`src/rtl/alu_arb.sv`:
```
`default_nettype none
// ============================================================================
//  Module   : alu_arb
//  Purpose  : Two-requester arbiter around a single shared ALU. The granted
//             requester's op/operands drive the ALU; the result is captured in
//             a one-entry result register and returned to that requester with
//             a valid/ready handshake. Drain and refill can happen in the same
//             cycle, so a steady stream sustains one op per cycle.
//  Ports    : clk, rst (sync, active-high)
//             req_valid[1:0] / req_ready[1:0]  - per-requester request handshake
//             req_op[7:0]                      - op for requester i in [4i+3:4i]
//             req_in0/req_in1[2*N_BITS-1:0]    - operands, slice i per requester
//             resp_valid[1:0] / resp_ready[1:0]- per-requester result handshake
//             resp_out[N_BITS-1:0]             - shared result bus (res_q)
//  Config   : ALU_ARB_FIXED_PRIO_EN - when defined, requester 0 always wins a
//             contention; otherwise contention is resolved round-robin.
//  Revision : 1.0 - initial release
// ============================================================================
module alu_arb #(
    parameter int N_BITS = 32
) (
    input  logic                  clk,
    input  logic                  rst,
    input  logic [1:0]            req_valid,
    output logic [1:0]            req_ready,
    input  logic [7:0]            req_op,
    input  logic [2*N_BITS-1:0]   req_in0,
    input  logic [2*N_BITS-1:0]   req_in1,
    output logic [1:0]            resp_valid,
    input  logic [1:0]            resp_ready,
    output logic [N_BITS-1:0]     resp_out
);

    localparam logic [0:0] c_ST_EMPTY = 1'b0;
    localparam logic [0:0] c_ST_FULL  = 1'b1;

    logic [0:0]        state_q,      state_d;
    logic [N_BITS-1:0] res_q,        res_d;
    logic              res_port_q,   res_port_d;
    logic              last_grant_q, last_grant_d;

    logic [1:0]        w_grant;
    logic              w_can_accept;
    logic              w_handshake;
    logic              w_sel;
    logic [3:0]        w_alu_op;
    logic [N_BITS-1:0] w_alu_in0;
    logic [N_BITS-1:0] w_alu_in1;
    logic [N_BITS-1:0] w_alu_out;

    // The register can take a new result if empty, or if its current owner
    // drains it this very cycle.
    assign w_can_accept = (state_q == c_ST_EMPTY) || resp_ready[res_port_q];

`ifdef ALU_ARB_FIXED_PRIO_EN
    always_comb begin
        w_grant = 2'b00;
        if (req_valid[0])      w_grant = 2'b01;
        else if (req_valid[1]) w_grant = 2'b10;
    end
`else
    // On contention the requester that did not win last time goes next.
    always_comb begin
        w_grant = 2'b00;
        case (req_valid)
            2'b01:   w_grant = 2'b01;
            2'b10:   w_grant = 2'b10;
            2'b11:   w_grant = last_grant_q ? 2'b01 : 2'b10;
            default: w_grant = 2'b00;
        endcase
    end
`endif

    // Reset blocks acceptance so a request can never slip in during rst.
    assign req_ready   = (w_can_accept && !rst) ? w_grant : 2'b00;
    assign w_handshake = |(req_valid & req_ready);

    // Operand mux follows the grant; when nothing is granted the ALU output
    // is simply not captured.
    assign w_sel     = w_grant[1];
    assign w_alu_op  = w_sel ? req_op[7:4] : req_op[3:0];
    assign w_alu_in0 = w_sel ? req_in0[2*N_BITS-1:N_BITS] : req_in0[N_BITS-1:0];
    assign w_alu_in1 = w_sel ? req_in1[2*N_BITS-1:N_BITS] : req_in1[N_BITS-1:0];

    alu #(
        .N_BITS (N_BITS)
    ) u_alu (
        .alu_op (w_alu_op),
        .in0    (w_alu_in0),
        .in1    (w_alu_in1),
        .out    (w_alu_out)
    );

    always_comb begin
        state_d      = state_q;
        res_d        = res_q;
        res_port_d   = res_port_q;
        last_grant_d = last_grant_q;
        if (w_handshake) begin
            state_d      = c_ST_FULL;
            res_d        = w_alu_out;
            res_port_d   = w_sel;
            last_grant_d = w_sel;
        end else if ((state_q == c_ST_FULL) && resp_ready[res_port_q]) begin
            state_d = c_ST_EMPTY;
        end
    end

    always_ff @(posedge clk) begin
        if (rst) begin
            state_q      <= c_ST_EMPTY;
            res_q        <= '0;
            res_port_q   <= 1'b0;
            last_grant_q <= 1'b1;
        end else begin
            state_q      <= state_d;
            res_q        <= res_d;
            res_port_q   <= res_port_d;
            last_grant_q <= last_grant_d;
        end
    end

    assign resp_valid = (state_q == c_ST_FULL) ? (res_port_q ? 2'b10 : 2'b01) : 2'b00;
    assign resp_out   = res_q;

endmodule

// ============================================================================
//  Module   : alu
//  Purpose  : Combinational N_BITS ALU shared by alu_arb.
//             Op map: 0 ADD, 1 SUB, 2 AND, 3 OR, 4 XOR, 5 SLL, 6 SRL, 7 SRA,
//             8 SLT (signed), 9 SLTU, 10 NOR, 11 pass in0, 12 pass in1,
//             13..15 zero. Shift amount is the low log2(N_BITS) bits of in1.
//  Ports    : alu_op[3:0], in0/in1[N_BITS-1:0] -> out[N_BITS-1:0]
//  Revision : 1.0 - initial release
// ============================================================================
module alu #(
    parameter int N_BITS = 32
) (
    input  logic [3:0]        alu_op,
    input  logic [N_BITS-1:0] in0,
    input  logic [N_BITS-1:0] in1,
    output logic [N_BITS-1:0] out
);

    localparam int c_SHW = (N_BITS > 1) ? $clog2(N_BITS) : 1;

    logic [c_SHW-1:0] w_shamt;
    assign w_shamt = in1[c_SHW-1:0];

    always_comb begin
        out = '0;
        case (alu_op)
            4'd0:    out = in0 + in1;
            4'd1:    out = in0 - in1;
            4'd2:    out = in0 & in1;
            4'd3:    out = in0 | in1;
            4'd4:    out = in0 ^ in1;
            4'd5:    out = in0 << w_shamt;
            4'd6:    out = in0 >> w_shamt;
            4'd7:    out = $unsigned($signed(in0) >>> w_shamt);
            4'd8:    out = {{(N_BITS-1){1'b0}}, ($signed(in0) < $signed(in1))};
            4'd9:    out = {{(N_BITS-1){1'b0}}, (in0 < in1)};
            4'd10:   out = ~(in0 | in1);
            4'd11:   out = in0;
            4'd12:   out = in1;
            default: out = '0;
        endcase
    end

endmodule
`default_nettype wire
```
`config.mk`:
```
export PLATFORM = ihp-sg13g2
export DESIGN_NAME = alu_arb
export DESIGN_NICKNAME = d
export VERILOG_FILES = /design/src/rtl/alu_arb.sv
export SDC_FILE = /design/constraint.sdc
export NUM_CORES = 1
export LEC_CHECK = 0
export ABC_AREA = 1
export BUFFER_PORTS_ARGS = -buffer_cell sg13g2_buf_4
export CORE_MARGIN = 20
export CORE_UTILIZATION = 46
export CTS_BUF_LIST = sg13g2_buf_16
export DETAILED_ROUTE_END_ITERATION = 7
export HOLD_SLACK_MARGIN = 0.02
export PLACE_DENSITY = 0.64
export SETUP_SLACK_MARGIN = 0.5
export SYNTH_ARGS = -nofsm -noshare
export SYNTH_HDL_FRONTEND = slang
export SYNTH_SLANG_ARGS = --single-unit
```
`constraint.sdc`:
```
create_clock -name clk -period 3.48 [get_ports clk]
set_input_delay 0.522 -clock clk [delete_from_list [all_inputs] [get_ports clk]]
set_output_delay 0.522 -clock clk [all_outputs]
set_load 0.01 [all_outputs]
```
`ihp-sg13g2_excerpts/config.mk`:
```
# Some lines of ihp-sg13g2/config.mk
# A value set with ?= is a default, which the design's own settings replace.
export DONT_USE_CELLS += \
sg13g2_lgcp_1 \
sg13g2_sighold \
sg13g2_slgcp_1 \
sg13g2_dfrbp_2
export IO_PLACER_V ?= Metal2
export IO_PLACER_H ?= Metal3
export CORE_MARGIN ?= 17.5
export PLACE_DENSITY ?= 0.65
export MIN_ROUTING_LAYER    ?= Metal2
export MAX_ROUTING_LAYER    ?= Metal5
```
`ihp-sg13g2_excerpts/tech.lef`:
```
# Some lines of ihp-sg13g2/lef/sg13g2_tech.lef
LAYER Metal2
  TYPE ROUTING ;
  DIRECTION VERTICAL ;
  PITCH 0.48 ;
  WIDTH 0.20 ;
END Metal2
LAYER Metal3
  TYPE ROUTING ;
  DIRECTION HORIZONTAL ;
  PITCH 0.42 ;
  WIDTH 0.20 ;
END Metal3
LAYER Metal4
  TYPE ROUTING ;
  DIRECTION VERTICAL ;
  PITCH 0.48 ;
  WIDTH 0.20 ;
END Metal4
LAYER Metal5
  TYPE ROUTING ;
  DIRECTION HORIZONTAL ;
  PITCH 0.42 ;
  WIDTH 0.20 ;
END Metal5
# Some lines of ihp-sg13g2/lef/sg13g2_stdcell.lef
SITE CoreSite
  CLASS CORE ;
  SIZE 0.48 BY 3.78 ;
END CoreSite
```
`ihp-sg13g2_excerpts/setRC.tcl`:
```
# Some lines of ihp-sg13g2/setRC.tcl
# Resistance in kohm and capacitance in pF, per um of wire. Final timing uses extracted values instead.
set_layer_rc -layer Metal2 -resistance 2.53519E-03 -capacitance 1.69121E-04
set_layer_rc -layer Metal3 -resistance 1.54329E-03 -capacitance 1.82832E-04
set_layer_rc -layer Metal4 -resistance 6.31424E-04 -capacitance 1.66454E-04
set_layer_rc -layer Metal5 -resistance 6.84051E-04 -capacitance 8.57431E-05
set_wire_rc -signal -resistance 2.07259E-03 -capacitance 1.73072E-04
set_wire_rc -clock -resistance 2.48603E-03 -capacitance 1.44812E-04
```
`ihp-sg13g2_excerpts/cells.lib`:
```
/* Excerpt of the cell library that the flow read, with its values unchanged. It holds, for a
   selection of cell families, the type with the most total area after synthesis of run 1. Some
   cells of the worst setup path after layout of run 1 are included. Delay tables are given for some
   arcs of that path, cut to the rows and columns near its slews and loads. Other cells, attributes
   and tables are omitted. */
/* ihp-sg13g2/lib/sg13g2_stdcell_typ_1p20V_25C.lib */
library (sg13g2_stdcell_typ_1p20V_25C) {
  delay_model : table_lookup;
  capacitive_load_unit (1,pf);
  leakage_power_unit : "1pW";
  time_unit : "1ns";
  voltage_unit : "1V";
  input_threshold_pct_fall : 50;
  input_threshold_pct_rise : 50;
  nom_temperature : 25;
  nom_voltage : 1.2;
  output_threshold_pct_fall : 50;
  output_threshold_pct_rise : 50;
  slew_lower_threshold_pct_fall : 20;
  slew_lower_threshold_pct_rise : 20;
  slew_upper_threshold_pct_fall : 80;
  slew_upper_threshold_pct_rise : 80;
  operating_conditions (sg13g2_stdcell_typ_1p20V_25C) {
    process : 1;
    temperature : 25;
    voltage : 1.2;
  }
  lu_table_template (TIMING_DELAY_7x7ds1) {
    variable_1 : input_net_transition;
    variable_2 : total_output_net_capacitance;
  }
  cell (sg13g2_a21oi_1) {
    area : 9.072;
    cell_leakage_power : 114.477;
    pin (Y) {
      direction : "output";
      function : "!((A1*A2)+B1)";
      max_capacitance : 0.3;
    }
    pin (A1) {
      direction : "input";
      capacitance : 0.00301392;
    }
    pin (A2) {
      direction : "input";
      capacitance : 0.00304949;
    }
    pin (B1) {
      direction : "input";
      capacitance : 0.00287829;
    }
  }
  cell (sg13g2_buf_16) {
    area : 45.36;
    pin (X) {
      direction : "output";
      function : "A";
      max_capacitance : 4.8;
      timing () {
        related_pin : "A";
        timing_sense : positive_unate;
        timing_type : combinational;
        cell_fall (TIMING_DELAY_7x7ds1) {
          index_1 ("0.0186, 0.0966, 0.174");
          index_2 ("0.001, 0.3744, 0.624");
          values ( \
            "0.0631229, 0.12956, 0.165312", \
            "0.100157, 0.167888, 0.203552", \
            "0.124746, 0.194519, 0.230303" \
          );
        }
      }
    }
    pin (A) {
      direction : "input";
      capacitance : 0.0170499;
    }
  }
  cell (sg13g2_dfrbpq_1) {
    area : 48.9888;
    cell_leakage_power : 510.516;
    pin (Q) {
      direction : "output";
      function : "IQ";
      max_capacitance : 0.3;
    }
    pin (CLK) {
      direction : "input";
      capacitance : 0.00276968;
    }
    pin (D) {
      direction : "input";
      capacitance : 0.00141962;
    }
    pin (RESET_B) {
      direction : "input";
      capacitance : 0.00508666;
    }
    ff (IQ,IQN) {
      clear : "RESET_B'";
      clocked_on : "CLK";
      next_state : "D";
    }
  }
  cell (sg13g2_nand2_1) {
    area : 7.2576;
    cell_leakage_power : 81.2456;
    pin (Y) {
      direction : "output";
      function : "!(A*B)";
      max_capacitance : 0.3;
    }
    pin (A) {
      direction : "input";
      capacitance : 0.00288593;
    }
    pin (B) {
      direction : "input";
      capacitance : 0.00297812;
    }
  }
  cell (sg13g2_nand3_1) {
    area : 9.072;
    pin (Y) {
      direction : "output";
      function : "!(A*B*C)";
      max_capacitance : 0.3;
      timing () {
        related_pin : "A";
        timing_sense : negative_unate;
        timing_type : combinational;
        cell_fall (TIMING_DELAY_7x7ds1) {
          index_1 ("0.0186, 0.0966");
          index_2 ("0.001, 0.0234, 0.039");
          values ( \
            "0.0439296, 0.180243, 0.273306", \
            "0.0694206, 0.217081, 0.310674" \
          );
        }
      }
    }
    pin (A) {
      direction : "input";
      capacitance : 0.00287977;
    }
    pin (B) {
      direction : "input";
      capacitance : 0.00300949;
    }
    pin (C) {
      direction : "input";
      capacitance : 0.00297917;
    }
  }
  cell (sg13g2_nor2_1) {
    area : 7.2576;
    cell_leakage_power : 82.9235;
    pin (Y) {
      direction : "output";
      function : "!(A+B)";
      max_capacitance : 0.3;
    }
    pin (A) {
      direction : "input";
      capacitance : 0.00304068;
    }
    pin (B) {
      direction : "input";
      capacitance : 0.00291906;
    }
  }
  cell (sg13g2_nor3_2) {
    area : 16.3296;
    pin (Y) {
      direction : "output";
      function : "!(A+B+C)";
      max_capacitance : 0.6;
      timing () {
        related_pin : "C";
        timing_sense : negative_unate;
        timing_type : combinational;
        cell_fall (TIMING_DELAY_7x7ds1) {
          index_1 ("0.0966, 0.174");
          index_2 ("0.001, 0.0468");
          values ( \
            "0.0433905, 0.121461", \
            "0.0543906, 0.156197" \
          );
        }
      }
    }
    pin (A) {
      direction : "input";
      capacitance : 0.00575969;
    }
    pin (B) {
      direction : "input";
      capacitance : 0.0057518;
    }
    pin (C) {
      direction : "input";
      capacitance : 0.00557185;
    }
  }
  cell (sg13g2_o21ai_1) {
    area : 9.072;
    cell_leakage_power : 126.64;
    pin (Y) {
      direction : "output";
      function : "!((A1+A2)*B1)";
      max_capacitance : 0.3;
      timing () {
        related_pin : "A1";
        timing_sense : negative_unate;
        timing_type : combinational;
        cell_rise (TIMING_DELAY_7x7ds1) {
          index_1 ("0.0186, 0.0966, 0.174");
          index_2 ("0.001, 0.0234, 0.039");
          values ( \
            "0.0668415, 0.223627, 0.330984", \
            "0.0953483, 0.256032, 0.363672", \
            "0.113884, 0.283765, 0.391799" \
          );
        }
      }
    }
    pin (A1) {
      direction : "input";
      capacitance : 0.00337155;
    }
    pin (A2) {
      direction : "input";
      capacitance : 0.0033406;
    }
    pin (B1) {
      direction : "input";
      capacitance : 0.00320963;
    }
  }
}
```
After elaboration in Yosys (flattened, before gate mapping)
Cells that the tools add are included.
{"block": "totals", "n_memories": 0, "ramBits": 0, "out_inout_bits": 36, "latch_bits": 0, "elab_cells": 53, "mem_bits_ro": 0, "ff_bits": 35, "input_bits": 142}
{"block": "op_classes", "eq_ne": 15, "reduce_logical": 7, "magnitude_cmp": 3, "muxes": 13, "n_addsub": 2, "shift": 3, "n_mul": 0, "div_mod_pow": 0, "n_bitwise": 6}
{"cell": "$pmux 32 s13", "n": 1}
{"cell": "$lt 32x32->1", "n": 2}
{"cell": "$mux 32", "n": 2}
{"cell": "$add 32x32->32", "n": 1}
{"cell": "$and 32x32->32", "n": 1}
{"cell": "$not 32->32", "n": 1}
{"cell": "$or 32x32->32", "n": 1}
{"cell": "$shl 32x5->32", "n": 1}
{"cell": "$shr 32x5->32", "n": 1}
{"cell": "$sshr 32x5->32", "n": 1}
{"cell": "$sub 32x32->32", "n": 1}
{"cell": "$xor 32x32->32", "n": 1}
{"cell": "$eq 4x4->1 const B", "n": 5}
{"cell": "$eq 4x3->1 const B", "n": 4}
{"cell": "$eq 4x2->1 const B", "n": 2}
{"cell": "$mux 2", "n": 4}
{"cell": "$pmux 2 s3", "n": 1}
{"cell": "$eq 2x2->1 const B", "n": 2}
{"cell": "$eq 4x1->1 const B", "n": 1}
{"cell": "$logic_not 4->1", "n": 1}
{"cell": "$mux 1", "n": 4}
{"cell": "$mux 4", "n": 1}
{"cell": "$and 2x2->2", "n": 1}
{"cell": "$eq 2x1->1 const B", "n": 1}
{"cell": "7 further kinds", "n": 8}

Logic depth before layout (Yosys ltp)
Gate-level depths: netlist of run 1.
{"block": "logic_depth", "word_depth": 8, "depth_mapped": 52, "mapped_depth_nobuf": 50}

Hierarchy
From an unflattened synthesis of run 1, not the netlist that was laid out.
{"block": "hier_totals", "hier_cells": 1801, "area_unflattened_um2": 17891.6}
{"module": "alu", "seq_area_each_um2": 0.0, "area_per_inst_um2": 12787.7, "n_inst": 1, "cells_each": 1489}
{"module": "alu_arb", "seq_area_each_um2": 1714.6, "area_per_inst_um2": 5103.9, "n_inst": 1, "cells_each": 312}

Worst setup path after synthesis of run 1
No wires, ideal clock.
{"block": "synth_timing", "path_kind": "input to register", "start": "input port req_valid[1]", "end": "register res_q[31] (netlist: resp_out[31])", "t_arrival_ns": 3.201, "path_buffers": 4, "required_ns": 3.358, "path_slack_ns": 0.157, "path_stages": 50, "setup_time_ns": 0.122, "path_cell_list": "buf_4 nand2_2 buf_8 buf_16 o21ai_1 buf_8 nand2_1 nand2_2 nand3_1 nand2_1 nand2_2 nand2_2 nand2_2 nand2_1 nand2_2 nand2_2 nand2_2 nand2_2 (+14 left out) nand2_2 nand2_2 nand2_2 nand2_2 nand2_2 nand2_2 nand2_2 nand2_2 nand2_2 nand2_2 nand2_2 nand2_2 nand3_1 nand2_2 nand2_1 nand2_1 nand2_1 a21oi_2"}
{"block": "synth_between", "elab_chain_len": 6, "word_cells_on_any_way": 33, "classes_between": "2 x add/sub; 15 x eq/ne; 3 x shift; 6 x mux; 5 x bitwise; 2 x reduce/logical"}
{"item": "start: declaration", "line": "24", "rtl": "input logic [1:0] req_valid,"}
{"item": "parallel branches: the longest is 6 deep, another holds $sub 32x32->32"}
{"item": "end signal: assignment", "line": "117", "rtl": "res_q <= res_d;"}
{"item": "end: declaration", "line": "38", "rtl": "logic [N_BITS-1:0] res_q, res_d;"}
Several ways; the timed one is not identified.
A chain may end at the register's enable or synchronous reset.

Worst setup path in the final report of run 1
{"block": "layout_timing", "start": "input port req_valid[0]", "end": "register res_q[8] (netlist: resp_out[8])"}
Same word-level chain as after synthesis.

The excerpt's cells in the synthesized netlist of run 1
{"cell": "o21ai_1", "n": 249, "total_area_um2": 2258.9}
{"cell": "nand2_1", "n": 268, "total_area_um2": 1945.0}
{"cell": "nor2_1", "n": 248, "total_area_um2": 1799.9}
{"cell": "dfrbpq_1", "n": 35, "total_area_um2": 1714.6}
{"cell": "a21oi_1", "n": 139, "total_area_um2": 1261.0}
{"cell": "nand3_1", "n": 123, "total_area_um2": 1115.9}
{"cell": "buf_16", "n": 2, "total_area_um2": 90.7}
{"cell": "other types (29)", "n": 720, "total_area_um2": 6598.7}
{"cell": "total", "n": 1784, "total_area_um2": 16784.7}

Slew, load and delay along the final worst setup path of run 1
Extracted parasitics: loads include the wires, and delays are computed at the effective capacitance, not at the whole load.
{"block": "layout_launch", "path_kind": "input to register", "port_arrival_ns": 0.5220}
{"cell": "buf_16", "pins": "A to X", "edges": "fall to fall", "input_wire_delay_ns": 0.0002, "input_transition_ns": 0.0004, "output_load_pF": 0.0090, "cell_delay_ns": 0.0559, "out_arrival_ns": 0.5780}
{"cell": "nand2_2", "pins": "B to Y", "edges": "fall to rise", "input_wire_delay_ns": 0.0001, "input_transition_ns": 0.0171, "output_load_pF": 0.0310, "cell_delay_ns": 0.0663, "out_arrival_ns": 0.6445}
{"cell": "nand2_2", "pins": "A to Y", "edges": "rise to fall", "input_wire_delay_ns": 0.0016, "input_transition_ns": 0.0754, "output_load_pF": 0.0326, "cell_delay_ns": 0.1225, "out_arrival_ns": 0.7686}
{"cell": "buf_8", "pins": "A to X", "edges": "fall to fall", "input_wire_delay_ns": 0.0004, "input_transition_ns": 0.1132, "output_load_pF": 0.0397, "cell_delay_ns": 0.1194, "out_arrival_ns": 0.8884}
{"cell": "buf_8", "pins": "A to X", "edges": "fall to fall", "input_wire_delay_ns": 0.0003, "input_transition_ns": 0.0324, "output_load_pF": 0.0163, "cell_delay_ns": 0.0750, "out_arrival_ns": 0.9637}
{"cell": "o21ai_1", "pins": "A1 to Y", "edges": "fall to rise", "input_wire_delay_ns": 0.0000, "input_transition_ns": 0.0220, "output_load_pF": 0.0169, "cell_delay_ns": 0.1791, "out_arrival_ns": 1.1428}
{"cell": "inv_2", "pins": "A to Y", "edges": "rise to fall", "input_wire_delay_ns": 0.0004, "input_transition_ns": 0.1938, "output_load_pF": 0.0172, "cell_delay_ns": 0.0843, "out_arrival_ns": 1.2275}
{"cell": "buf_2", "pins": "A to X", "edges": "fall to fall", "input_wire_delay_ns": 0.0003, "input_transition_ns": 0.0611, "output_load_pF": 0.0153, "cell_delay_ns": 0.1002, "out_arrival_ns": 1.3279}
{"cell": "nand2_1", "pins": "A to Y", "edges": "fall to rise", "input_wire_delay_ns": 0.0001, "input_transition_ns": 0.0363, "output_load_pF": 0.0091, "cell_delay_ns": 0.0524, "out_arrival_ns": 1.3804}
{"cell": "nand3_1", "pins": "A to Y", "edges": "rise to fall", "input_wire_delay_ns": 0.0002, "input_transition_ns": 0.0527, "output_load_pF": 0.0156, "cell_delay_ns": 0.1471, "out_arrival_ns": 1.5276}
{"cell": "nand2_1", "pins": "A to Y", "edges": "fall to rise", "input_wire_delay_ns": 0.0004, "input_transition_ns": 0.1498, "output_load_pF": 0.0092, "cell_delay_ns": 0.0883, "out_arrival_ns": 1.6162}
{"cell": "nand2_2", "pins": "A to Y", "edges": "rise to fall", "input_wire_delay_ns": 0.0001, "input_transition_ns": 0.0690, "output_load_pF": 0.0175, "cell_delay_ns": 0.0822, "out_arrival_ns": 1.6985}
{"cell": "(+24 left out)"}
{"cell": "buf_1", "pins": "A to X", "edges": "rise to rise", "input_wire_delay_ns": 0.0001, "input_transition_ns": 0.0342, "output_load_pF": 0.0063, "cell_delay_ns": 0.0720, "out_arrival_ns": 3.4645}
{"cell": "buf_1", "pins": "A to X", "edges": "rise to rise", "input_wire_delay_ns": 0.0001, "input_transition_ns": 0.0352, "output_load_pF": 0.0075, "cell_delay_ns": 0.0757, "out_arrival_ns": 3.5403}
{"cell": "buf_1", "pins": "A to X", "edges": "rise to rise", "input_wire_delay_ns": 0.0001, "input_transition_ns": 0.0396, "output_load_pF": 0.0080, "cell_delay_ns": 0.0793, "out_arrival_ns": 3.6197}
{"cell": "buf_1", "pins": "A to X", "edges": "rise to rise", "input_wire_delay_ns": 0.0001, "input_transition_ns": 0.0419, "output_load_pF": 0.0059, "cell_delay_ns": 0.0740, "out_arrival_ns": 3.6938}
{"cell": "buf_1", "pins": "A to X", "edges": "rise to rise", "input_wire_delay_ns": 0.0001, "input_transition_ns": 0.0338, "output_load_pF": 0.0048, "cell_delay_ns": 0.0672, "out_arrival_ns": 3.7611}
{"cell": "buf_1", "pins": "A to X", "edges": "rise to rise", "input_wire_delay_ns": 0.0001, "input_transition_ns": 0.0292, "output_load_pF": 0.0078, "cell_delay_ns": 0.0742, "out_arrival_ns": 3.8353}
{"cell": "buf_1", "pins": "A to X", "edges": "rise to rise", "input_wire_delay_ns": 0.0001, "input_transition_ns": 0.0408, "output_load_pF": 0.0063, "cell_delay_ns": 0.0746, "out_arrival_ns": 3.9100}
{"cell": "buf_1", "pins": "A to X", "edges": "rise to rise", "input_wire_delay_ns": 0.0001, "input_transition_ns": 0.0352, "output_load_pF": 0.0078, "cell_delay_ns": 0.0768, "out_arrival_ns": 3.9868}
{"cell": "nor2_1", "pins": "B to Y", "edges": "rise to fall", "input_wire_delay_ns": 0.0001, "input_transition_ns": 0.0410, "output_load_pF": 0.0102, "cell_delay_ns": 0.0521, "out_arrival_ns": 4.0391}
{"cell": "nor3_2", "pins": "C to Y", "edges": "fall to rise", "input_wire_delay_ns": 0.0002, "input_transition_ns": 0.0558, "output_load_pF": 0.0108, "cell_delay_ns": 0.1024, "out_arrival_ns": 4.1416}
{"cell": "nor3_2", "pins": "C to Y", "edges": "rise to fall", "input_wire_delay_ns": 0.0002, "input_transition_ns": 0.1069, "output_load_pF": 0.0128, "cell_delay_ns": 0.0656, "out_arrival_ns": 4.2074}
{"cell": "nor2_1", "pins": "B to Y", "edges": "fall to rise", "input_wire_delay_ns": 0.0003, "input_transition_ns": 0.0641, "output_load_pF": 0.0086, "cell_delay_ns": 0.0961, "out_arrival_ns": 4.3037}
{"block": "layout_capture", "t_arrival_ns": 4.3038, "required_ns": 3.5168, "path_slack_ns": -0.7871}

==> results of run 1 <==
## synthesized netlist by cell type, types with 2 or more instances
master    count  area share, %
a21oi_2       5           0.43
a21oi_1     139            7.5
nand4_1      23            1.5
nand2b_2      4           0.35
buf_16        2           0.54
inv_1       181            5.9
a221oi_1     40            3.5
nand3b_1      6           0.45
nor2_2       13           0.84
xnor2_1       6           0.52
buf_8         6           0.84
inv_2         7           0.30
nor4_1       14           0.91
and2_1       18           0.97
a22oi_1      56            3.6
buf_2         7           0.38
buf_1        99            4.3
dfrbpq_1     35             10
nand3_1     123            6.6
nor2_1      248             11
o21ai_1     249             13
buf_4        12            1.0
nor2b_1      13           0.70
nand2_2      66            4.3
nand2_1     268             12
and3_1        9           0.68
and4_1        2           0.17
nand2b_1     86            4.6
mux2_1        2           0.22
a21o_1       16            1.2
nor3_1       24            1.3
## routing by layer
layer   wire, um  part of all wire (%)  up-vias  track usage (%)
Metal1         -                     -     7899                -
Metal3     31200                    40     1827             25.4
Metal5       707                  0.90        -            0.116
Metal2     30500                    39     7845             40.8
Metal4     16500                    21      163             7.31
## power breakdown
part / switching [mW] / total (mW) / internal (mW)
Combinational: 1.23 / 2.11 / 0.877
Sequential: 0.0176 / 0.616 / 0.598
Clock: 0.172 / 0.552 / 0.380
## worst max-delay path by stage
stage,end
6_report,resp_out[8]
5_1_grt,resp_out[9]
3_5_place_dp,resp_out[25]
3_3_place_gp,resp_out[30]
2_1_floorplan,resp_out[31]
4_1_cts,resp_out[25]
## cells in the final DEF, fill, tap and decap left out, types with 34 or more instances in the layout
cell | Yosys | layout
inv_1 | 181 | 165
o21ai_1 | 249 | 249
a221oi_1 | 40 | 40
dfrbpq_1 | 35 | 35
a21oi_2 | 5 | 34
nand3_1 | 123 | 123
buf_4 | 12 | 196
buf_2 | 7 | 136
tiehi | 1 | 35
nor2_2 | 13 | 36
a22oi_1 | 56 | 56
buf_1 | 99 | 699
nor2_1 | 248 | 225
a21oi_1 | 139 | 110
nand2_2 | 66 | 90
nand2b_1 | 86 | 86
nand2_1 | 268 | 244
## tightest hold or removal path, cell delays in order, from the launching register on
cell and delay (ns):
dfrbpq_1 0.18, nand3_1 0.05, nand2_1 0.04
## registers in the layout, summed over array words and instances (netlist names)
| register | count |
|---|---|
| last_grant_q | 1 |
| resp_out | 32 |
| res_port_q | 1 |
| state_q | 1 |
## cell families after synthesis
group                  after synthesis  share of synthesized area [%]
buffers and inverters              316                           13.4
XOR/XNOR                             6                          0.519
AND/OR/NAND/NOR                    919                           45.9
AO/OA/AOI/OAI                      505                           29.7
multiplexers                         2                          0.216
flip-flops                          35                           10.2
other                                1                         0.0432
## final cells by class
type,instances,share of cell area (%)
flip-flops and latches,35,6.51
repair buffers,1047,36.3
tie cells,35,0.964
clock buffers,9,1.55
multi-input cells,1432,50.4
inverters,190,4.19
clock inverters,5,0.103
## repair_timing
item	in CTS	in global routing
pin swaps	45	49
resized for setup	88	136
hold buffers	0	0
setup endpoints to repair	32	32
setup buffers	354	62
==> impl_metrics.env, run 1 <==
export IMPL_min_to="res_port_q"
export IMPL_critPathLaunch="req_valid[0]"
export IMPL_endpoint_kind="flop"
export IMPL_num_antenna_cells=0
export IMPL_rsz0062_at_grt="true"
export IMPL_holdWs_ns=0.306
export IMPL_fin_tns_setup_ns=-13.93
export IMPL_dp_cells=2323
export IMPL_drv_slew=0
export IMPL_cts_tree="built"
export IMPL_worst_slew_pin_slew_ns=0.371
export IMPL_dr_total_vias=17700
export IMPL_seq_area_mm2=0.00171
export IMPL_cap_violations=0
export IMPL_die_w_um=231
export IMPL_vdd_ir_drop_max_mv=6.11
export IMPL_grt_max_degree=9
export IMPL_drive_gt1_share_pct=20.8
export IMPL_timing_rr_end="resp_out[8]"
export IMPL_ys_warn_count=1
export IMPL_io_pins=178
export IMPL_cts_root_buffer_cell="buf_16"
export IMPL_worstSetupPathDepth=48
export IMPL_drt_total_wl_um=78900
export IMPL_final_hold_violation_count=0
export IMPL_utilization_pct=74.6
export IMPL_synthCells=1784
export IMPL_overflow=0
export IMPL_rows=49
export IMPL_synth_seq_area_share_pct=10.2
export IMPL_vias_per_cell=6.44
export IMPL_antenna_left=0
export IMPL_finalPower_mw=3.28
export IMPL_slowest_stage="o21ai_1"
export IMPL_clk_latency_ns=0.17
export IMPL_syn_area_per_cell_um2=9.41
export IMPL_crit_family="buffers and inverters"
export IMPL_worst_hold_path_num_cells=2
export IMPL_layout_setup_ws_ns=-0.787
export IMPL_max_slew_margin_pct=85.2
export IMPL_syn_area_mm2=0.0168
export IMPL_htree_levels=3
export IMPL_gp_congestion=0.676
export IMPL_cpPeakStageDelay_ns=0.18
export IMPL_final_period_utilization_pct=123
export IMPL_antenna_found_initial=0
export IMPL_grt_usage_pct=17.8
export IMPL_clk_pin_slew_ns=0.02
export IMPL_status="finished with violations"
export IMPL_crit_required_ns=3.52
export IMPL_die_h_um=231
export IMPL_violations="negative setup slack"
export IMPL_start_util_pct=47.6
export IMPL_ys_flop_type="dfrbpq_1"
export IMPL_worst_path_buf_inv=30
export IMPL_die_area_mm2=0.0534
export IMPL_fmax_mhz=234
export IMPL_stdcell_area_mm2=0.0263
export IMPL_ff2ff_setup_slack_ns=-0.57
export IMPL_hp_class="reg2reg"
export IMPL_layout_nets=2892
export IMPL_clock_sinks=35
export IMPL_tap_cells=0
export IMPL_routedWlPerCell_um=28.6
export IMPL_dp_slack_ns=-0.300
export IMPL_core_mm2=0.0353
export IMPL_ff2ff_path_depth=47
export IMPL_grt_pass1_vias=15900
export IMPL_crit_fanout=7
export IMPL_synth_cell_types=36
export IMPL_finalSetupViolCount=28
export IMPL_cpMostUsedCell="buf_1"
export IMPL_fill_cells=1796
export IMPL_area_growth_syn_to_layout_pct=56.9
export IMPL_multi_input_area_mm2=0.0133
export IMPL_regToRegStartpoint="last_grant_q"
export IMPL_ys_ff_latch=35
export IMPL_cp_start_kind="input pin"
export IMPL_arrival_ns=4.30
export IMPL_first_pass_iters=6
export IMPL_clockBufferDepth=2
export IMPL_place_area_mm2=0.0220
export IMPL_fin_cells=2753
export IMPL_cellPowerDensity_mw_per_mm2=124
export IMPL_drv_fanout=0
export IMPL_port_buffers=177
export IMPL_clock_skew_ns=0.0102
export IMPL_period_minus_slack_ns=4.27
export IMPL_numCtsBuffers=9
export IMPL_grt_pass1_wl_um=110000
export IMPL_crit_type="in2reg"
export IMPL_drc=0
export IMPL_dp_hpwl_um=54000
export IMPL_hold_start="res_port_q"
export IMPL_p_leak_nw=741
export IMPL_drt_iter0_markers=2042
No activity file was read; power rests on OpenSTA's default activity.
==> run 2, diff against run 1 <==
--- a/config.mk
+++ b/config.mk
@@ -7,6 +7,7 @@
 export LEC_CHECK = 0
 export ABC_AREA = 1
 export BUFFER_PORTS_ARGS = -buffer_cell sg13g2_buf_4
+export CORE_ASPECT_RATIO = 1.2
 export CORE_MARGIN = 20
 export CORE_UTILIZATION = 46
 export CTS_BUF_LIST = sg13g2_buf_16
==> impl_metrics.env, run 2 (synthesized netlist as in run 1, its figures left out) <==
export IMPL_layout_nets=2692
export IMPL_drive_gt1_share_pct=21.5
export IMPL_clk_pin_slew_ns=0.02
export IMPL_drt_iter0_markers=1519
export IMPL_hp_class="reg2reg"
export IMPL_grt_pass1_wl_um=95500
export IMPL_crit_type="in2reg"
export IMPL_arrival_ns=3.94
export IMPL_holdBufCountCts=0
export IMPL_holdWs_ns=0.302
export IMPL_io_pins=178
export IMPL_clock_skew_ns=0.00923
export IMPL_vias_per_cell=6.12
export IMPL_finalSetupViolCount=15
export IMPL_crit_fanout=5
export IMPL_utilization_pct=71.4
export IMPL_clock_sinks=35
export IMPL_p_leak_nw=792
export IMPL_crit_required_ns=3.52
export IMPL_dr_total_vias=15600
export IMPL_routedWlPerCell_um=25.8
export IMPL_drv_fanout=0
export IMPL_area_growth_syn_to_layout_pct=50.8
export IMPL_drt_total_wl_um=65800
export IMPL_core_mm2=0.0355
export IMPL_seq_area_mm2=0.00171
export IMPL_dp_hpwl_um=53300
export IMPL_status="finished with violations"
export IMPL_cellPowerDensity_mw_per_mm2=120
export IMPL_cpPeakStageDelay_ns=0.18
export IMPL_place_area_mm2=0.0223
export IMPL_multi_input_area_mm2=0.0133
export IMPL_clockBufferDepth=2
export IMPL_final_hold_violation_count=0
export IMPL_htree_levels=3
export IMPL_first_pass_iters=5
export IMPL_dp_cells=2356
export IMPL_finalPower_mw=3.03
export IMPL_cpMostUsedCell="buf_1"
export IMPL_cts_tree="built"
export IMPL_largest_reg_flops=32
export IMPL_drv_slew=0
export IMPL_max_slew_margin_pct=83.2
export IMPL_port_buffers=177
export IMPL_vdd_ir_drop_max_mv=5.64
export IMPL_fin_cells=2553
export IMPL_rsz0062_at_grt="true"
export IMPL_cts_root_buffer_cell="buf_16"
export IMPL_tap_cells=0
export IMPL_drc=0
export IMPL_antenna_left=0
export IMPL_num_antenna_cells=0
export IMPL_grt_usage_pct=15.5
export IMPL_numCtsBuffers=9
export IMPL_layout_setup_ws_ns=-0.415
export IMPL_fill_cells=1977
export IMPL_rows=54
export IMPL_cp_start_kind="input pin"
export IMPL_cap_violations=0
export IMPL_final_common_cell="buf_1"
export IMPL_start_util_pct=47.3
export IMPL_clk_latency_ns=0.17
export IMPL_die_h_um=249
export IMPL_antenna_found_initial=0
export IMPL_stdcell_area_mm2=0.0253
export IMPL_period_minus_slack_ns=3.89
export IMPL_overflow=0
export IMPL_gp_congestion=0.615
export IMPL_die_w_um=214
export IMPL_violations="negative setup slack"
export IMPL_grt_pass1_vias=14100
export IMPL_worst_slew_pin_slew_ns=0.422
export IMPL_endpoint_kind="flop"
export IMPL_final_cell_mix="520 x buf_1, 249 x o21ai_1, 237 x nand2_1"
export IMPL_final_period_utilization_pct=112
export IMPL_fmax_mhz=257
export IMPL_grt_max_degree=9
export IMPL_die_area_mm2=0.0534
export IMPL_slowest_stage="o21ai_1"
-- run 2: power by group --
part | internal (mW) | switching (mW) | total, mW
combinational | 0.801 | 1.07 | 1.87
clock | 0.379 | 0.168 | 0.548
sequential | 0.598 | 0.0163 | 0.615
total | 1.78 | 1.25 | 3.03
-- run 2: worst paths after layout --
check                             startpoint           to  slack (ns)  depth (start not counted)
worst max register to register  last_grant_q  resp_out[4]       -0.21                         45
worst min-delay path              res_port_q   res_port_q        0.30                          2
worst max-delay path            req_valid[0]  resp_out[4]       -0.41                         45
worst min register to register    res_port_q   res_port_q        0.30                          2
-- run 2: repair_timing --
item                                    in CTS  in global routing
setup buffers                              109                 74
endpoints found under the setup margin      32                 32
resized for setup                           37                189
pin swaps                                   29                 69
endpoints found under the hold margin        0                  0
-- run 2: critical path: cells and delay by family --
family,cells,cell delay (ns)
AND/OR/NAND/NOR,5,0.36
AO/OA/AOI/OAI,5,0.56
buffers and inverters,35,2.48
-- run 2: area by class of cell --
| class | instances | share of cell area (%) |
|---|---|---|
| Clock buffer | 9 | 1.61 |
| Clock inverter | 5 | 0.107 |
| Inverter | 190 | 4.34 |
| Multi-Input combinational cell | 1432 | 52.5 |
| Sequential cell | 35 | 6.77 |
| Tie cell | 35 | 1.00 |
| Timing Repair Buffer | 847 | 33.6 |
-- run 2: stage by stage --
stage	setup TNS, ns	setup WS [ns]
floorplan	0	0.178
detailed placement	-3.61	-0.277
finish	-3.38	-0.415
global route	-6.86	-0.548
CTS	-0.0315	-0.0199
global placement	-1.87	-0.181
-- run 2: per-layer routing --
layer | track usage [%] | routed length (um) | vias up
Metal2 | 37.0 | 28900 | 6893
Metal3 | 24.2 | 27700 | 1159
Metal4 | 2.34 | 8300 | 91
Metal5 | 0.171 | 940 | -
Metal1 | - | - | 7494
==> run 3, diff against run 2 <==
==> config.mk (replaced) <==
export PLATFORM = ihp-sg13g2
export DESIGN_NAME = alu_arb
export DESIGN_NICKNAME = d
export VERILOG_FILES = /design/src/rtl/alu_arb.sv
export SDC_FILE = /design/constraint.sdc
export NUM_CORES = 1
export LEC_CHECK = 0
export BUFFER_PORTS_ARGS = -buffer_cell sg13g2_buf_4
export CORE_MARGIN = 20
export CORE_UTILIZATION = 46
export CTS_BUF_LIST = sg13g2_buf_16
export DETAILED_ROUTE_END_ITERATION = 7
export HOLD_SLACK_MARGIN = 0.02
export PLACE_DENSITY = 0.63
export SETUP_SLACK_MARGIN = 0.5
export SYNTH_ARGS = -nofsm -noshare
export SYNTH_HDL_FRONTEND = slang
export SYNTH_HIERARCHICAL = 1
export SYNTH_SLANG_ARGS = --single-unit
==> impl_metrics.env, run 3 <==
export IMPL_synthCells=1887
export IMPL_drive_gt1_share_pct=17.6
export IMPL_arrival_ns=3.69
export IMPL_worst_slew_pin_slew_ns=0.395
export IMPL_grt_usage_pct=13.6
export IMPL_die_h_um=251
export IMPL_overflow=0
export IMPL_slowest_stage="mux2_2"
export IMPL_ys_ff_latch=35
export IMPL_antenna_found_initial=0
export IMPL_vdd_ir_drop_max_mv=3.57
export IMPL_gp_congestion=0.603
export IMPL_core_mm2=0.0437
export IMPL_timing_rr_end="resp_out[24]"
export IMPL_final_period_utilization_pct=105
export IMPL_grt_max_degree=9
export IMPL_cellPowerDensity_mw_per_mm2=132
export IMPL_num_antenna_cells=0
export IMPL_cap_violations=0
export IMPL_final_cell_mix="423 x buf_1, 245 x nor2_1, 199 x buf_4"
export IMPL_clock_sinks=35
export IMPL_ff2ff_setup_slack_ns=-0.01
export IMPL_status="finished with violations"
export IMPL_endpoint_kind="flop"
export IMPL_global_route_usage_metal3_pct=21.3
export IMPL_metal2_length_um=32000
export IMPL_drv_slew=0
export IMPL_synth_cell_types=39
export IMPL_yosysMostFrequentCell="nor2_1"
export IMPL_rsz0062_at_grt="true"
export IMPL_syn_area_per_cell_um2=10.8
export IMPL_grt_pass1_wl_um=99600
export IMPL_crit_required_ns=3.51
export IMPL_dr_total_vias=15700
export IMPL_cts_root_buffer_cell="buf_16"
export IMPL_period_minus_slack_ns=3.66
export IMPL_layout_nets=2561
export IMPL_cts_tree="built"
export IMPL_synth_area_top_cells="mux2_1 16%, nor2_1 9.7%, dfrbpq_1 8.4%, o21ai_1 8.1%, nand2_1 6.6%"
export IMPL_cpPeakStageDelay_ns=0.17
export IMPL_drc=0
export IMPL_dp_cells=2317
export IMPL_ys_warn_count=4
export IMPL_regToRegStartpoint="last_grant_q"
export IMPL_synth_largest_area_cell="mux2_1"
export IMPL_tap_cells=0
export IMPL_clock_skew_ns=0.00172
export IMPL_syn_area_mm2=0.0204
export IMPL_stdcell_area_mm2=0.0269
export IMPL_synth_common_cells="272 x nor2_1, 185 x nand2_1, 182 x o21ai_1"
export IMPL_dp_hpwl_um=55900
export IMPL_crit_fanout=6
export IMPL_synth_seq_area_share_pct=8.40
export IMPL_min_to="resp_out[26]"
export IMPL_ys_flop_type="dfrbpq_1"
export IMPL_place_area_mm2=0.0248
export IMPL_cpMostUsedCell="buf_1"
export IMPL_yosysTopAreaCellShare_pct=15.9
export IMPL_start_util_pct=46.7
export IMPL_vias_per_cell=6.49
export IMPL_first_pass_iters=7
export IMPL_hp_class="reg2reg"
export IMPL_final_common_cell="buf_1"
export IMPL_drv_fanout=0
export IMPL_max_slew_margin_pct=84.2
export IMPL_finalPower_mw=3.55
export IMPL_clockBufferDepth=2
export IMPL_crit_type="in2reg"
export IMPL_p_leak_nw=1200
export IMPL_numCtsBuffers=9
export IMPL_finalSetupViolCount=7
export IMPL_ff2ff_path_depth=30
export IMPL_final_hold_violation_count=0
export IMPL_rows=55
export IMPL_die_area_mm2=0.0628
export IMPL_utilization_pct=61.5
export IMPL_grt_pass1_vias=14800
export IMPL_fmax_mhz=273
export IMPL_die_w_um=251
export IMPL_hold_start="resp_out[26]"
export IMPL_routedWlPerCell_um=27.7
export IMPL_layout_setup_ws_ns=-0.177
export IMPL_area_growth_syn_to_layout_pct=31.7
export IMPL_drt_iter0_markers=1105
export IMPL_io_pins=178
export IMPL_clk_latency_ns=0.16
export IMPL_cp_start_kind="input pin"
export IMPL_metal4_usage_pct=0.720
export IMPL_antenna_left=0
export IMPL_htree_levels=3
export IMPL_use_metal2_pct=33.6
export IMPL_port_buffers=177
export IMPL_fin_cells=2422
export IMPL_largest_reg_flops=32
export IMPL_wl_metal3_um=29100
export IMPL_clk_pin_slew_ns=0.02
export IMPL_violations="negative setup slack"
export IMPL_drt_total_wl_um=67100
export IMPL_grt_busiest_layer="Metal2"
export IMPL_wl_metal4_um=5860
export IMPL_worst_hold_path_num_cells=2
==> run 3: layout make-up <==
cell class / instances / area, um2
clock buffers: 9 / 408
repair buffers: 726 / 7450
multi-input cells: 1554 / 16700
fillers: 2614 / 16800
inverters: 58 / 341
tie cells: 35 / 254
flip-flops and latches: 35 / 1710
clock inverters: 5 / 27.2
==> run 3: per-layer routing <==
layer,up-vias,part of all wire [%]
Metal4,14,8.7
Metal2,7218,48
Metal3,830,43
Metal1,7667,-
Metal5,-,0.10
==> run 3: worst max-delay path: cells and delay by family <==
| kind | cells | cell delay, ns |
|---|---|---|
| compound gates | 9 | 1.10 |
| simple gates | 7 | 0.68 |
| buf+inv | 14 | 1.23 |
| mux | 1 | 0.17 |
==> run 3: how the worst max path moves through the flow <==
| stage | depth (start not counted) | slack, ns | to | startpoint |
|---|---|---|---|---|
| after CTS | 28 | -0.06 | resp_out[29] | req_valid[0] |
| after global routing | 29 | -0.39 | resp_out[30] | req_valid[0] |
| after global placement | 28 | -0.29 | resp_out[30] | req_valid[0] |
| final | 31 | -0.18 | resp_out[24] | req_valid[0] |
| after floorplan | 28 | 0.08 | resp_out[30] | req_valid[0] |
| after detailed placement | 26 | -0.35 | resp_out[24] | req_valid[0] |
==> run 3: per-stage QoR <==
stage               setup WS (ns)  hold slack [ns]  TNS [ns]
finish                     -0.177            0.367    -0.788
global route               -0.392            0.395     -2.98
CTS                       -0.0580            0.374    -0.180
detailed placement         -0.349            0.367     -6.35
global placement           -0.293            0.359     -4.57
floorplan                  0.0754            0.362         0
==> run 3: cell families (layout without fill, tap and decap cells) <==
logic type / count (synthesis) / count (layout) / share of synthesized area (%)
compound gates: 446 / 446 / 22.0
xor+xnor: 68 / 68 / 4.84
buf+inv: 297 / 798 / 12.0
flops: 35 / 35 / 8.40
mux: 181 / 181 / 16.3
other cells: 1 / 35 / 0.0356
simple gates: 859 / 859 / 36.4
==> run 3: what timing repair did <==
action	in CTS	in global routing
hold buffers	0	0
gates resized for setup	54	140
pin swaps	64	80
hold endpoints to repair	0	0
endpoints found under the setup margin	32	32
setup buffers	40	51
==> run 3: power breakdown <==
group	internal (mW)	total (mW)	switching [mW]
sequential	0.640	0.681	0.0415
combinational	1.07	2.33	1.26
clock	0.379	0.537	0.156
